===== src/rtl/lcd_bus_driver.sv =====
// rtl/lcd_bus_driver.sv - 8080-style parallel LCD bus engine: write/read strobe sequencing with dummy-read discard
module lcd_bus_driver #(
    parameter int WR_LOW    = 2,
    parameter int WR_HIGH   = 2,
    parameter int RD_ID_LOW = 4,
    parameter int RD_FM_LOW = 10,
    parameter int RD_HIGH   = 4
) (
    input  logic        clk,
    input  logic        rst_n,
    input  logic        we,
    input  logic        wr,
    input  logic        lcd_rs_i,
    input  logic [15:0] data,
    input  logic        id_fm,
    input  logic        read_color,
    output logic        busy,
    output logic        write_ok,
    output logic        write_color_ok,
    output logic        rd_valid,
    output logic [15:0] rd_data,
    output logic        rd_done,
    output logic        lcd_cs_n,
    output logic        lcd_wr_n,
    output logic        lcd_rd_n,
    output logic        lcd_rs,
    output logic [15:0] lcd_data_o,
    output logic        lcd_data_oe,
    input  logic [15:0] lcd_data_i
);

    localparam int MAX_W = (WR_LOW > WR_HIGH) ? WR_LOW : WR_HIGH;
    localparam int MAX_R = (RD_ID_LOW > RD_FM_LOW) ? RD_ID_LOW : RD_FM_LOW;
    localparam int MAX_WR = (MAX_W > MAX_R) ? MAX_W : MAX_R;
    localparam int MAX_P = (MAX_WR > RD_HIGH) ? MAX_WR : RD_HIGH;
    localparam int CW = $clog2(MAX_P + 1);

    localparam logic [CW-1:0] WR_LO_END = CW'(WR_LOW - 1);
    localparam logic [CW-1:0] WR_HI_END = CW'(WR_HIGH - 1);
    localparam logic [CW-1:0] RD_ID_END = CW'(RD_ID_LOW - 1);
    localparam logic [CW-1:0] RD_FM_END = CW'(RD_FM_LOW - 1);
    localparam logic [CW-1:0] RD_HI_END = CW'(RD_HIGH - 1);

    typedef enum logic [2:0] {IDLE, WR_LO, WR_HI, RD_LO, RD_HI} state_t;

    state_t        state, state_n;
    logic [CW-1:0] cnt, cnt_n;
    logic [1:0]    strobe, strobe_n;
    logic          rs_q, rs_n, id_fm_q, id_fm_n, color_q, color_n;
    logic [15:0]   data_q, data_n;
    logic [CW-1:0] rd_lo_end;
    logic [1:0]    last_strobe;
    logic          write_ok_n, write_color_ok_n, rd_valid_n, rd_done_n;
    logic [15:0]   rd_data_n;
    logic          oe_n;

    always_comb begin
        state_n          = state;
        cnt_n            = cnt + 1'b1;
        strobe_n         = strobe;
        rs_n             = rs_q;
        data_n           = data_q;
        id_fm_n          = id_fm_q;
        color_n          = color_q;
        write_ok_n       = 1'b0;
        write_color_ok_n = 1'b0;
        rd_valid_n       = 1'b0;
        rd_done_n        = 1'b0;
        rd_data_n        = rd_data;
        rd_lo_end        = id_fm_q ? RD_FM_END : RD_ID_END;
        last_strobe      = color_q ? 2'd2 : 2'd1;
        case (state)
            IDLE: begin
                cnt_n = '0;
                if (we) begin
                    state_n  = wr ? WR_LO : RD_LO;
                    rs_n     = lcd_rs_i;
                    data_n   = data;
                    id_fm_n  = id_fm;
                    color_n  = read_color;
                    strobe_n = 2'd0;
                end
            end
            WR_LO: begin
                if (cnt == WR_LO_END) begin
                    state_n = WR_HI;
                    cnt_n   = '0;
                end
            end
            WR_HI: begin
                if (cnt == WR_HI_END) begin
                    state_n          = IDLE;
                    cnt_n            = '0;
                    write_ok_n       = 1'b1;
                    write_color_ok_n = rs_q;
                end
            end
            RD_LO: begin
                if (cnt == rd_lo_end) begin
                    state_n = RD_HI;
                    cnt_n   = '0;
                    // strobe 0 is the controller's dummy read and is dropped
                    if (strobe != 2'd0) begin
                        rd_data_n  = lcd_data_i;
                        rd_valid_n = 1'b1;
                    end
                end
            end
            RD_HI: begin
                if (cnt == RD_HI_END) begin
                    cnt_n = '0;
                    if (strobe == last_strobe) begin
                        state_n   = IDLE;
                        rd_done_n = 1'b1;
                    end else begin
                        state_n  = RD_LO;
                        strobe_n = strobe + 2'd1;
                    end
                end
            end
            default: state_n = IDLE;
        endcase
        oe_n = (state_n == WR_LO) || (state_n == WR_HI);
    end

    always_ff @(posedge clk or negedge rst_n) begin
        if (!rst_n) begin
            state          <= IDLE;
            cnt            <= '0;
            strobe         <= 2'd0;
            rs_q           <= 1'b1;
            data_q         <= 16'h0;
            id_fm_q        <= 1'b0;
            color_q        <= 1'b0;
            busy           <= 1'b0;
            write_ok       <= 1'b0;
            write_color_ok <= 1'b0;
            rd_valid       <= 1'b0;
            rd_data        <= 16'h0;
            rd_done        <= 1'b0;
            lcd_cs_n       <= 1'b1;
            lcd_wr_n       <= 1'b1;
            lcd_rd_n       <= 1'b1;
            lcd_rs         <= 1'b1;
            lcd_data_o     <= 16'h0;
            lcd_data_oe    <= 1'b0;
        end else begin
            state          <= state_n;
            cnt            <= cnt_n;
            strobe         <= strobe_n;
            rs_q           <= rs_n;
            data_q         <= data_n;
            id_fm_q        <= id_fm_n;
            color_q        <= color_n;
            busy           <= (state_n != IDLE);
            write_ok       <= write_ok_n;
            write_color_ok <= write_color_ok_n;
            rd_valid       <= rd_valid_n;
            rd_data        <= rd_data_n;
            rd_done        <= rd_done_n;
            lcd_cs_n       <= (state_n == IDLE);
            lcd_wr_n       <= (state_n != WR_LO);
            lcd_rd_n       <= (state_n != RD_LO);
            lcd_rs         <= (state_n == IDLE) ? 1'b1 : rs_n;
            lcd_data_o     <= oe_n ? data_n : 16'h0;
            lcd_data_oe    <= oe_n;
        end
    end

endmodule


===== config.mk =====
export PLATFORM = ihp-sg13g2
export DESIGN_NAME = lcd_bus_driver
export DESIGN_NICKNAME = d
export VERILOG_FILES = /design/src/rtl/lcd_bus_driver.sv
export SDC_FILE = /design/constraint.sdc
export NUM_CORES = 1
export LEC_CHECK = 0
export CAP_MARGIN = 20
export CORE_MARGIN = 18
export CORE_UTILIZATION = 40
export CTS_CLUSTER_DIAMETER = 40
export DETAILED_ROUTE_END_ITERATION = 12
export DONT_BUFFER_PORTS = 1
export HOLD_SLACK_MARGIN = 0.08
export PLACE_DENSITY = 0.55
export SYNTH_ARGS = -nofsm -noshare
export SYNTH_HDL_FRONTEND = slang
export SYNTH_SLANG_ARGS = --single-unit
export TNS_END_PERCENT = 10

===== constraint.sdc =====
create_clock -name clk -period 1.2 [get_ports clk]
set_input_delay 0.18 -clock clk [delete_from_list [all_inputs] [get_ports clk]]
set_output_delay 0.18 -clock clk [all_outputs]
set_load 0.005 [all_outputs]

# Word-level counts from Yosys, hierarchy flattened

Index checks and enable logic that the tools add are counted.

Output and inout bits: 42
Register bits after elaboration: 70
Bits of input ports: 39
Word-level logic and storage cells: 80

Reduce and logical (&&, ||, !) cells: 10
Eq/ne operators: 15
Mux-type cells: 34
Add/sub/neg operators: 2

Operators by type and width:

| kind                  | count |
|---|---|
| $mux W16              | 3 |
| $mux W4               | 4 |
| $pmux W4 S4           | 1 |
| $mux W3               | 5 |
| $pmux W3 S5           | 1 |
| $mux W1               | 13 |
| $mux W2               | 6 |
| $eq A3 B2 Y1 const B  | 3 |
| $eq A3 B1 Y1 const B  | 2 |
| $logic_not A3 Y1      | 2 |
| $ne A2 B2 Y1 const B  | 3 |
| $add A4 B1 Y4 const B | 1 |
| $eq A4 B1 Y1 const B  | 1 |
| $eq A4 B2 Y1 const B  | 1 |
| $eq A4 B4 Y1          | 1 |
| $pmux W2 S2           | 1 |
| $reduce_and A4 Y1     | 1 |
| $reduce_bool A2 Y1    | 2 |
| $eq A3 B3 Y1 const B  | 1 |
| $ne A3 B1 Y1 const B  | 1 |
| $ne A3 B2 Y1 const B  | 1 |
| $reduce_and A3 Y1     | 1 |
| $reduce_bool A3 Y1    | 1 |
| $add A2 B1 Y2 const B | 1 |
| 4 further kinds       | 4 |

# Logic depth before layout (Yosys ltp)

Gate-level depths: netlist (run 1).

Depth in word-level cells: 8
Gate-level depth with buffers: 7

# Worst setup path after synthesis (run 1)

Ideal clock, no wire load.

Kind: reg-to-reg
Start: register cnt[3]
End: register rd_data[10]
Period minus slack after synthesis: 1.182 ns
Cell stages (with the launch flop): 8
Setup slack: 0.018 ns
Arrival time: 1.065 ns
Buffers on the path: 2
Cells stage by stage: dfrbpq_1 > nand2b_1 > o21ai_1 > nand3_1 > or3_1 > buf_8 > buf_16 > mux2_1

Cells in the longest elaborated chain, start to end: 2

Ends and longest elaborated chain:

| element                     | line | source |
|---|---|---|
| start, declared             | 47   | `logic [CW-1:0] cnt, cnt_n;` |
| start signal, assigned      | 149  | `cnt <= cnt_n;` |
| $eq A4 B4 Y1                | 99   | `if (cnt == rd_lo_end) begin` |
| $reduce_and A3 Y1 (no line) | --   |  |
| end signal, assigned        | 159  | `rd_data <= rd_data_n;` |
| end, declared               | 21   | `output logic [15:0] rd_data,` |

No other way between the ends.
A chain may end at the register's enable or synchronous reset.

# Final worst setup path (run 1)

Start: register cnt[3]
End: register rd_data[5]

The elaborated chain is that of the path after synthesis.

==> impl_metrics.toml, run 1 <==
[synth]
ys_seq_area_frac = 0.6525
yosysTopAreaCell = "dfrbpq_1"
synth_comb_area_leader = "simple AND/OR/NAND/NOR gates"
synth_simple_gate_area_share = 0.1785
synth_compound_area_frac = 0.06132
synth_top_area_frac = 0.6525
yosys_warnings = 1
syn_nets = 291
ys_types = 27
syn_area_um2 = 5256
yosys-mux-area-fraction = 0.06076
yosys_register_bits = 70
synthFlopType = "dfrbpq_1"
syn_inst = 252
synth.avg_cell_area_um2 = 20.86
synth_xor_area_frac = 0.005524
ys_top_cells_by_area = "dfrbpq_1, nand2_1, mux2_1"

[clock_network]
holdBufCountCts = 35
clockRootBuffer = "buf_4"
htree_levels = 4
cts_tree = "built"
clock-sinks = 70
cts_max_path_buffers = 2
numCtsBuffers = 17
clkSlewWorstSetupHoldPaths_ns = 0.03
insertion_delay_ns = 0.33

[critical_path]
critPathLaunchType = "register"
worstPathCellList = "nand2b_1 -> o21ai_1 -> nand3_1 -> or3_1 -> buf_8 -> mux2_2"
slowest_stage = "or3_1"
critPathTopFamily = "simple AND/OR/NAND/NOR gates"
critPathBufInv = 1
reg2reg_setup_slack_ns = -0.006
critPathKind = "reg -> reg"
critical_path_required_ns = 1.41
cp.arrival_ns = 1.42
cp_max_fo = 7
cpPeakStageDelay_ns = 0.24
cp-end-kind = "register"

[layout]
fillers = 693
n_antenna_cell = 0
utilization = 0.5039
nets = 376
final_cell_mix = "nand2_1, dfrbpq_1, dlygate4sd3_1"
syn_to_final_growth_pct = 24.20
drive_gt1_frac = 0.1536

[place]
hpwl_um = 6525
port_buffers = 0
gp_congestion = 0.5025

[drt]
wl_metal3_um = 4862
wl_per_cell_um = 27.85
firstDrtPassIters = 4
remaining_drc_errors = 0
top_layer = "Metal4"
finalWirelength_um = 9609
avgViaCountPerCell = 6.070
wl_metal4_um = 113
vias = 2094
ant_nets = 0
wl_metal2_um = 4633
drt_iter0_drc = 128

[die]
top_level_ports = 81
rows = 30
core_um2 = 12950
taps = 0
die_x_um = 150.6
start_util = 0.4057
die_y_um = 150.6
dieArea_um2 = 22690

[timing]
setup_slack_ns = -0.006422
final_max_slew_viol_count = 0
hold_ws_ns = -0.05050
drv_fanout = 1
fin_crit_sh = 1.005
rsz0062_at_grt = "yes"
finClkSkew_ns = 0.005634
max_slew_margin = 0.9231
setup_viol = 11
hold_viol_final = 70
fin_crit_ns = 1.206
max_freq_mhz = 828.9
worst_slew_pin_slew_ns = 0.1928

[outcome]
violations = "hold timing, fanout limit, setup timing"
status = "complete, but fails checks"

[global_route]
grt_util_all_layers = 0.05960
grt_pass1_wl_um = 14800
grt-ovfl-total = 0
grt_start_max_net_pins = 71
grt_pass1_vias = 2238
antenna_found_initial = 0

[min_path]
hold_class = "in -> async"

[power]
total_power_mw = 7.680
p_per_area_nw_per_um2 = 1176
p_leak_nw = 456.1
vdd_drop_max_mv = 15.88

[run]
maxCapViolCount = 0
==> repair_timing <==
| action | CTS | global route |
|---|---|---|
| pin swaps | 0 | 13 |
| gates resized for setup | 1 | 20 |
| hold endpoints to repair | 122 | 70 |
| setup endpoints to repair | 8 | 37 |
| setup buffers | 0 | 6 |
==> worst paths after layout <==
| check | start | to | cells after the start |
|---|---|---|---|
| max in group asynchronous | rst_n | rd_data[4] | 0 |
| hold reg to reg | rs_q | write_color_ok | 1 |
| min in group clk | wr | lcd_rd_n | 4 |
| hold / removal | rst_n | lcd_data_o[8] | 0 |
| setup reg to reg | cnt[3] | rd_data[5] | 6 |
| setup / recovery | cnt[3] | rd_data[5] | 6 |
==> cell families after synthesis <==
group | count (synthesis)
flip-flops | 70
XOR/XNOR | 2
AO/OA/AOI/OAI | 32
buffers and inverters | 17
AND/OR/NAND/NOR | 114
multiplexers | 17
==> cells in the mapped netlist (3+ instances only) <==
library cell / count
a21oi_1: 6
a22oi_1: 18
and2_1: 3
buf_1: 5
dfrbpq_1: 70
inv_1: 8
mux2_1: 11
mux2_2: 6
nand2_1: 62
nand2b_1: 9
nand3_1: 4
nand3b_1: 3
nor2_1: 11
nor2b_1: 5
nor3_1: 5
o21ai_1: 8
or2_1: 3
==> registers in the layout (all words and copies together) (netlist names), 2 cells and up <==
register / count
data_q: 16
state: 3
cnt: 4
strobe: 2
lcd_data_o: 16
rd_data: 16
==> final cells by class <==
type	instances	area [um^2]	area share
clock buffer	17	391.9	0.06003
clock inverter	10	54.43	0.008338
inverter	8	43.55	0.006670
multi-input combinational	165	1637	0.2507
sequential	70	3444	0.5275
timing repair buffer	75	958.0	0.1467
==> worst register-to-register path: cells and delay by family, from the launching register on <==
kind	cells	stage delay, ns
buffers and inverters	1	0.12
AND/OR/NAND/NOR	3	0.46
multiplexers	1	0.14
AO/OA/AOI/OAI	1	0.16
flip-flops	1	0.21
==> through the flow <==
stage | hold WS, ns | TNS, ns | std cells | cell area, um^2 | worst slack [ns]
after global routing | -0.06708 | -0.9352 | 345 | 6528 | -0.05276
after CTS | -0.04002 | 0 | 339 | 6390 | 0.002755
after floorplan | 0.2359 | 0 | 252 | 5256 | 0.01754
after global placement | 0.2535 | 0 | 277 | 5367 | 0.01477
after detailed placement | 0.2456 | -0.01948 | 277 | 5367 | -0.006779
final | -0.05050 | -0.03471 | 345 | 6528 | -0.006422
==> metal layers <==
layer   vias up  track usage
Metal1     1082            -
Metal2      988       0.1376
Metal3       24       0.1042
Metal4        0            0
Metal5        -            0
==> power by group <==
group	switching, mW	internal, mW
clock network	0.640	1.03
registers	0.224	4.15
logic	0.854	0.788
Power figures use the tool's default switching activity.
==> run 2: changes to the inputs <==
- PLACE_DENSITY: 0.55 -> 0.53
- clock period: 1.2 -> 1.55 ns (I/O delays scaled with it)
==> run 2 against run 1 <==
  * The run ends with fanout limit unresolved
  * Die area unchanged
  * Sequential share of layout area up 1.8 points
  * Sequential power down 23%
  * Critical endpoint is now rd_data[0]
==> impl_metrics.toml, run 2 (synthesis gave the netlist of run 1 again) <==
[clock_network]
cts_resized = 0
cts_max_path_buffers = 2
cts_setup_buffers = 0
clock-sinks = 70
clockRootBuffer = "buf_4"
htree_levels = 4
insertion_delay_ns = 0.33
cts_tree = "built"
numCtsBuffers = 17
clkSlewWorstSetupHoldPaths_ns = 0.03
holdBufCountCts = 35

[critical_path]
cp-end-kind = "register"
critical_path_required_ns = 1.76
critPathKind = "reg -> reg"
cp_max_fo = 7
critPathLaunchType = "register"
cp.arrival_ns = 1.63

[timing]
rsz0062_at_grt = "no"
final_max_slew_viol_count = 0
drv_fanout = 3
worst_slew_pin_slew_ns = 0.7806
finClkSkew_ns = 0.003306
hold_ws_ns = 0.1158
max_freq_mhz = 704.7
hold_viol_final = 0
setup_viol = 0
setup_slack_ns = 0.1309
tns_ns = 0
max_slew_margin = 0.6887
fin_crit_sh = 0.9155
fin_crit_ns = 1.419

[drt]
vias = 1958
drt_iter0_drc = 132
wl_metal2_um = 4523
wl_metal3_um = 4855
ant_nets = 0
remaining_drc_errors = 0
avgViaCountPerCell = 6.081
wl_per_cell_um = 29.36
wl_metal4_um = 73
firstDrtPassIters = 4
finalWirelength_um = 9453

[die]
die_y_um = 150.6
dieArea_um2 = 22690
taps = 0
start_util = 0.4057
core_um2 = 12950
rows = 30
die_x_um = 150.6
top_level_ports = 81

[global_route]
grt_util_all_layers = 0.05830
grt_pass1_wl_um = 14270
grt-ovfl-total = 0
metal4_usage = 0
grt_start_max_net_pins = 71
metal3_usage = 0.1007
grt_pass1_vias = 2123
grt_most_used_layer = "Metal2"
antenna_found_initial = 0
grt_use_metal2 = 0.1362

[place]
port_buffers = 0
place_ws_ns = 0.1298
hpwl_um = 6466
dpl_cell_area_um2 = 5193
gp_congestion = 0.4983

[layout]
n_antenna_cell = 0
final_common_cell = "dfrbpq_1"
syn_to_final_growth_pct = 19.64
design_area_um2 = 6289
drive_gt1_frac = 0.09006
nets = 353
final_cell_mix = "dfrbpq_1, nand2_1, dlygate4sd3_1"
top_regs = "data_q x16, lcd_data_o x16, rd_data x16"

[power]
vdd_drop_max_mv = 13.78
p_leak_nw = 464.8
p_per_area_nw_per_um2 = 908.5
total_power_mw = 5.714

[min_path]
hold_class = "in -> async"

[outcome]
violations = "fanout limit"
status = "complete, but fails checks"

[run]
maxCapViolCount = 0
## run 2: final timing paths
path                        start             end  slack (ns)  cells after the start
max                        cnt[3]      rd_data[0]        0.13                      6
min                         rst_n  lcd_data_o[10]        0.12                      1
max reg2reg                cnt[3]      rd_data[0]        0.13                      6
min reg2reg                  rs_q  write_color_ok        0.26                      1
max in group asynchronous   rst_n       data_q[3]        0.44                      1
min in group clk               wr        lcd_rd_n        0.21                      3
## run 2: routing by layer
| metal | vias to the layer above | part of all wire |
|---|---|---|
| Metal1 | 1036 | - |
| Metal4 | 0 | 0.0077 |
| Metal5 | - | 0 |
| Metal2 | 910 | 0.48 |
| Metal3 | 12 | 0.51 |
## run 2: critical path, cell delays in order, from the launching register on
cell	delay (ns)
dfrbpq_1	0.23
nand2b_1	0.11
o21ai_1	0.19
nand3_1	0.18
or3_1	0.27
buf_1	0.15
mux2_2	0.16
## run 2: where the power goes
part | internal, mW | total [mW] | switching (mW)
Sequential | 3.20 | 3.38 | 0.183
Clock | 0.796 | 1.30 | 0.499
Combinational | 0.429 | 1.04 | 0.608
## run 2: through the flow
stage	utilization	instances
after floorplan	-	252
after global placement	0.4008	257
after detailed placement	0.4008	257
after CTS	0.4794	319
after global routing	0.4854	322
final	0.4854	322
## run 2: area by class of cell
class / count / area (um^2)
Sequential cell: 70 / 3429
Timing Repair Buffer: 52 / 760.2
Fill cell: 716 / 6666
Multi-Input combinational cell: 165 / 1609
Clock inverter: 10 / 54.43
Clock buffer: 17 / 391.9
Inverter: 8 / 43.55
==> run 3: changes to the inputs <==
--- a/config.mk
+++ b/config.mk
@@ -6,5 +6,4 @@
 export NUM_CORES = 1
 export LEC_CHECK = 0
-export CAP_MARGIN = 20
 export CORE_MARGIN = 18
 export CORE_UTILIZATION = 40
@@ -14,4 +13,5 @@
 export HOLD_SLACK_MARGIN = 0.08
 export PLACE_DENSITY = 0.53
+export RECOVER_POWER = 25
 export SYNTH_ARGS = -nofsm -noshare
 export SYNTH_HDL_FRONTEND = slang
==> constraint.sdc (replaced) <==
create_clock -name clk -period 1.55 [get_ports clk]
set_input_delay 0.2325 -clock clk [delete_from_list [all_inputs] [get_ports clk]]
set_output_delay 0.2325 -clock clk [all_outputs]
set_load 0.01 [all_outputs]
==> run 3 against run 2 <==
  * Largest power group unchanged
  * Sequential share of layout area increased by 0.41 points
  * Clock skew increased by 0.0022 ns
  * First-iteration DRC count decreased by 26%
  * Power increased by 0.46%
  * Combinational power about the same
  * The run still ends with fanout limit unresolved
  * Critical path depth unchanged
  * Fmax decreased by 0.52%
  * Via count decreased by 2.6%
  * Cell area decreased by 0.75%
  * Flip-flop and latch count unchanged
  * Wire length increased by 1.5%
==> impl_metrics.toml, run 3 (synthesis gave the netlist of run 1 again) <==
[drt]
vias = 1908
drt_iter0_drc = 98
finalWirelength_um = 9598
remaining_drc_errors = 0
avgViaCountPerCell = 5.944
wl_per_cell_um = 29.90
firstDrtPassIters = 4
ant_nets = 0

[layout]
final_cell_mix = "dfrbpq_1, nand2_1, dlygate4sd3_1"
final_cell_count_no_fill = 321
drive_gt1_frac = 0.09034
n_antenna_cell = 0
nets = 352
final_common_cell = "dfrbpq_1"
top_regs = "data_q x16, lcd_data_o x16, rd_data x16"
design_area_um2 = 6242
syn_to_final_growth_pct = 18.74

[timing]
max_freq_mhz = 701.0
hold_ws_ns = 0.1914
tns_ns = 0
setup_viol = 0
rsz0062_at_grt = "no"
fin_crit_ns = 1.426
worst_slew_pin_slew_ns = 0.4574
drv_fanout = 2
setup_slack_ns = 0.1235
fin_crit_sh = 0.9203
finClkSkew_ns = 0.005478
final_max_slew_viol_count = 0
hold_viol_final = 0
max_slew_margin = 0.8176

[clock_network]
cts_tree = "built"
cts_resized = 0
numCtsBuffers = 17
clockRootBuffer = "buf_4"
insertion_delay_ns = 0.33
clkSlewWorstSetupHoldPaths_ns = 0.03
htree_levels = 4
cts_max_path_buffers = 2
clock-sinks = 70

[critical_path]
critPathLaunchType = "register"
cp_max_fo = 7
critical_path_required_ns = 1.76
cp-end-kind = "register"
slowest_stage = "or3_1"
critPathTopFamily = "simple AND/OR/NAND/NOR gates"
critPathKind = "reg -> reg"
worstPathCellList = "nand2b_1 -> o21ai_1 -> nand3_1 -> or3_1 -> buf_1 -> mux2_2"
cpPeakStageDelay_ns = 0.27
critPathBufInv = 1
cp.arrival_ns = 1.64

[global_route]
grt_start_max_net_pins = 71
grt_util_all_layers = 0.05911
grt_pass1_wl_um = 14360
antenna_found_initial = 0
grt-ovfl-total = 0
grt_pass1_vias = 2118

[power]
p_leak_nw = 464.2
swShare = 0.2303
power_frac_seq = 0.594
combPwrFrac = 0.180
internal_power_mw = 4.418
vdd_drop_max_mv = 25.47
pwr-share-clk = 0.226
p_per_area_nw_per_um2 = 919.6
switchingPower_mw = 1.322

[place]
port_buffers = 0
place_ws_ns = 0.1524
dpl_cell_area_um2 = 5193
hpwl_um = 6537
gp_congestion = 0.4984
placedCellCount = 257

[die]
core_um2 = 12950
dieArea_um2 = 22690
die_y_um = 150.6
rows = 30
die_x_um = 150.6
taps = 0
top_level_ports = 81
start_util = 0.4057

[outcome]
violations = "fanout limit"
status = "complete, but fails checks"

[min_path]
hold_class = "in -> reg"

[run]
maxCapViolCount = 0
## run 3: cell count changes in the layout (fill, tap and decap cells not counted), sizes merged
cell / change
dlygate4sd3: -1
## run 3: what timing repair did
item                                   CTS  global route
setup buffers                            0             0
hold buffers                            35             2
setup endpoints to repair                0             0
endpoints found under the hold margin  122            65
## run 3: path summary, 6_finish.rpt
check	from	end	slack (ns)	cells past startpoint
setup reg to reg	cnt[3]	rd_data[0]	0.12	6
hold reg to reg	rs_q	write_color_ok	0.26	1
setup / recovery	cnt[3]	rd_data[0]	0.12	6
hold / removal	wr	lcd_rd_n	0.19	3
max in group asynchronous	rst_n	data_q[4]	0.38	2
min in group asynchronous	rst_n	rd_data[2]	0.58	1
## run 3: cell type report
type / count / area [um^2]
Timing Repair Buffer: 51 / 713.1
Fill cell: 727 / 6713
Sequential cell: 70 / 3429
Clock buffer: 17 / 391.9
Multi-Input combinational cell: 165 / 1609
Clock inverter: 10 / 54.43
Inverter: 8 / 43.55
## run 3: per-layer routing
| layer | GRT usage | wire [um] | vias to the layer above |
|---|---|---|---|
| Metal5 | 0 | 11 | - |
| Metal4 | 0 | 77 | 2 |
| Metal3 | 0.1039 | 4871 | 15 |
| Metal2 | 0.1358 | 4638 | 858 |
| Metal1 | - | - | 1033 |
## run 3: tightest hold or removal path, stage by stage
cell      delay, ns
nand3b_1       0.06
o21ai_1        0.08
or2_1          0.12
## run 3: per-stage QoR
step	utilization	total power [mW]
floorplan	-	4.200
global placement	0.4008	4.403
detailed placement	0.4008	4.408
CTS	0.4794	5.773
global route	0.4818	6.057
finish	0.4818	5.740
## run 3: power groups by stage
stage / Clock, mW / Sequential, mW / Combinational [mW]
2_1_floorplan: 0 / 3.38 / 0.819
3_3_place_gp: 0 / 3.44 / 0.961
3_5_place_dp: 0 / 3.44 / 0.965
4_1_cts: 1.33 / 3.42 / 1.02
5_1_grt: 1.41 / 3.46 / 1.19
6_report: 1.30 / 3.41 / 1.03
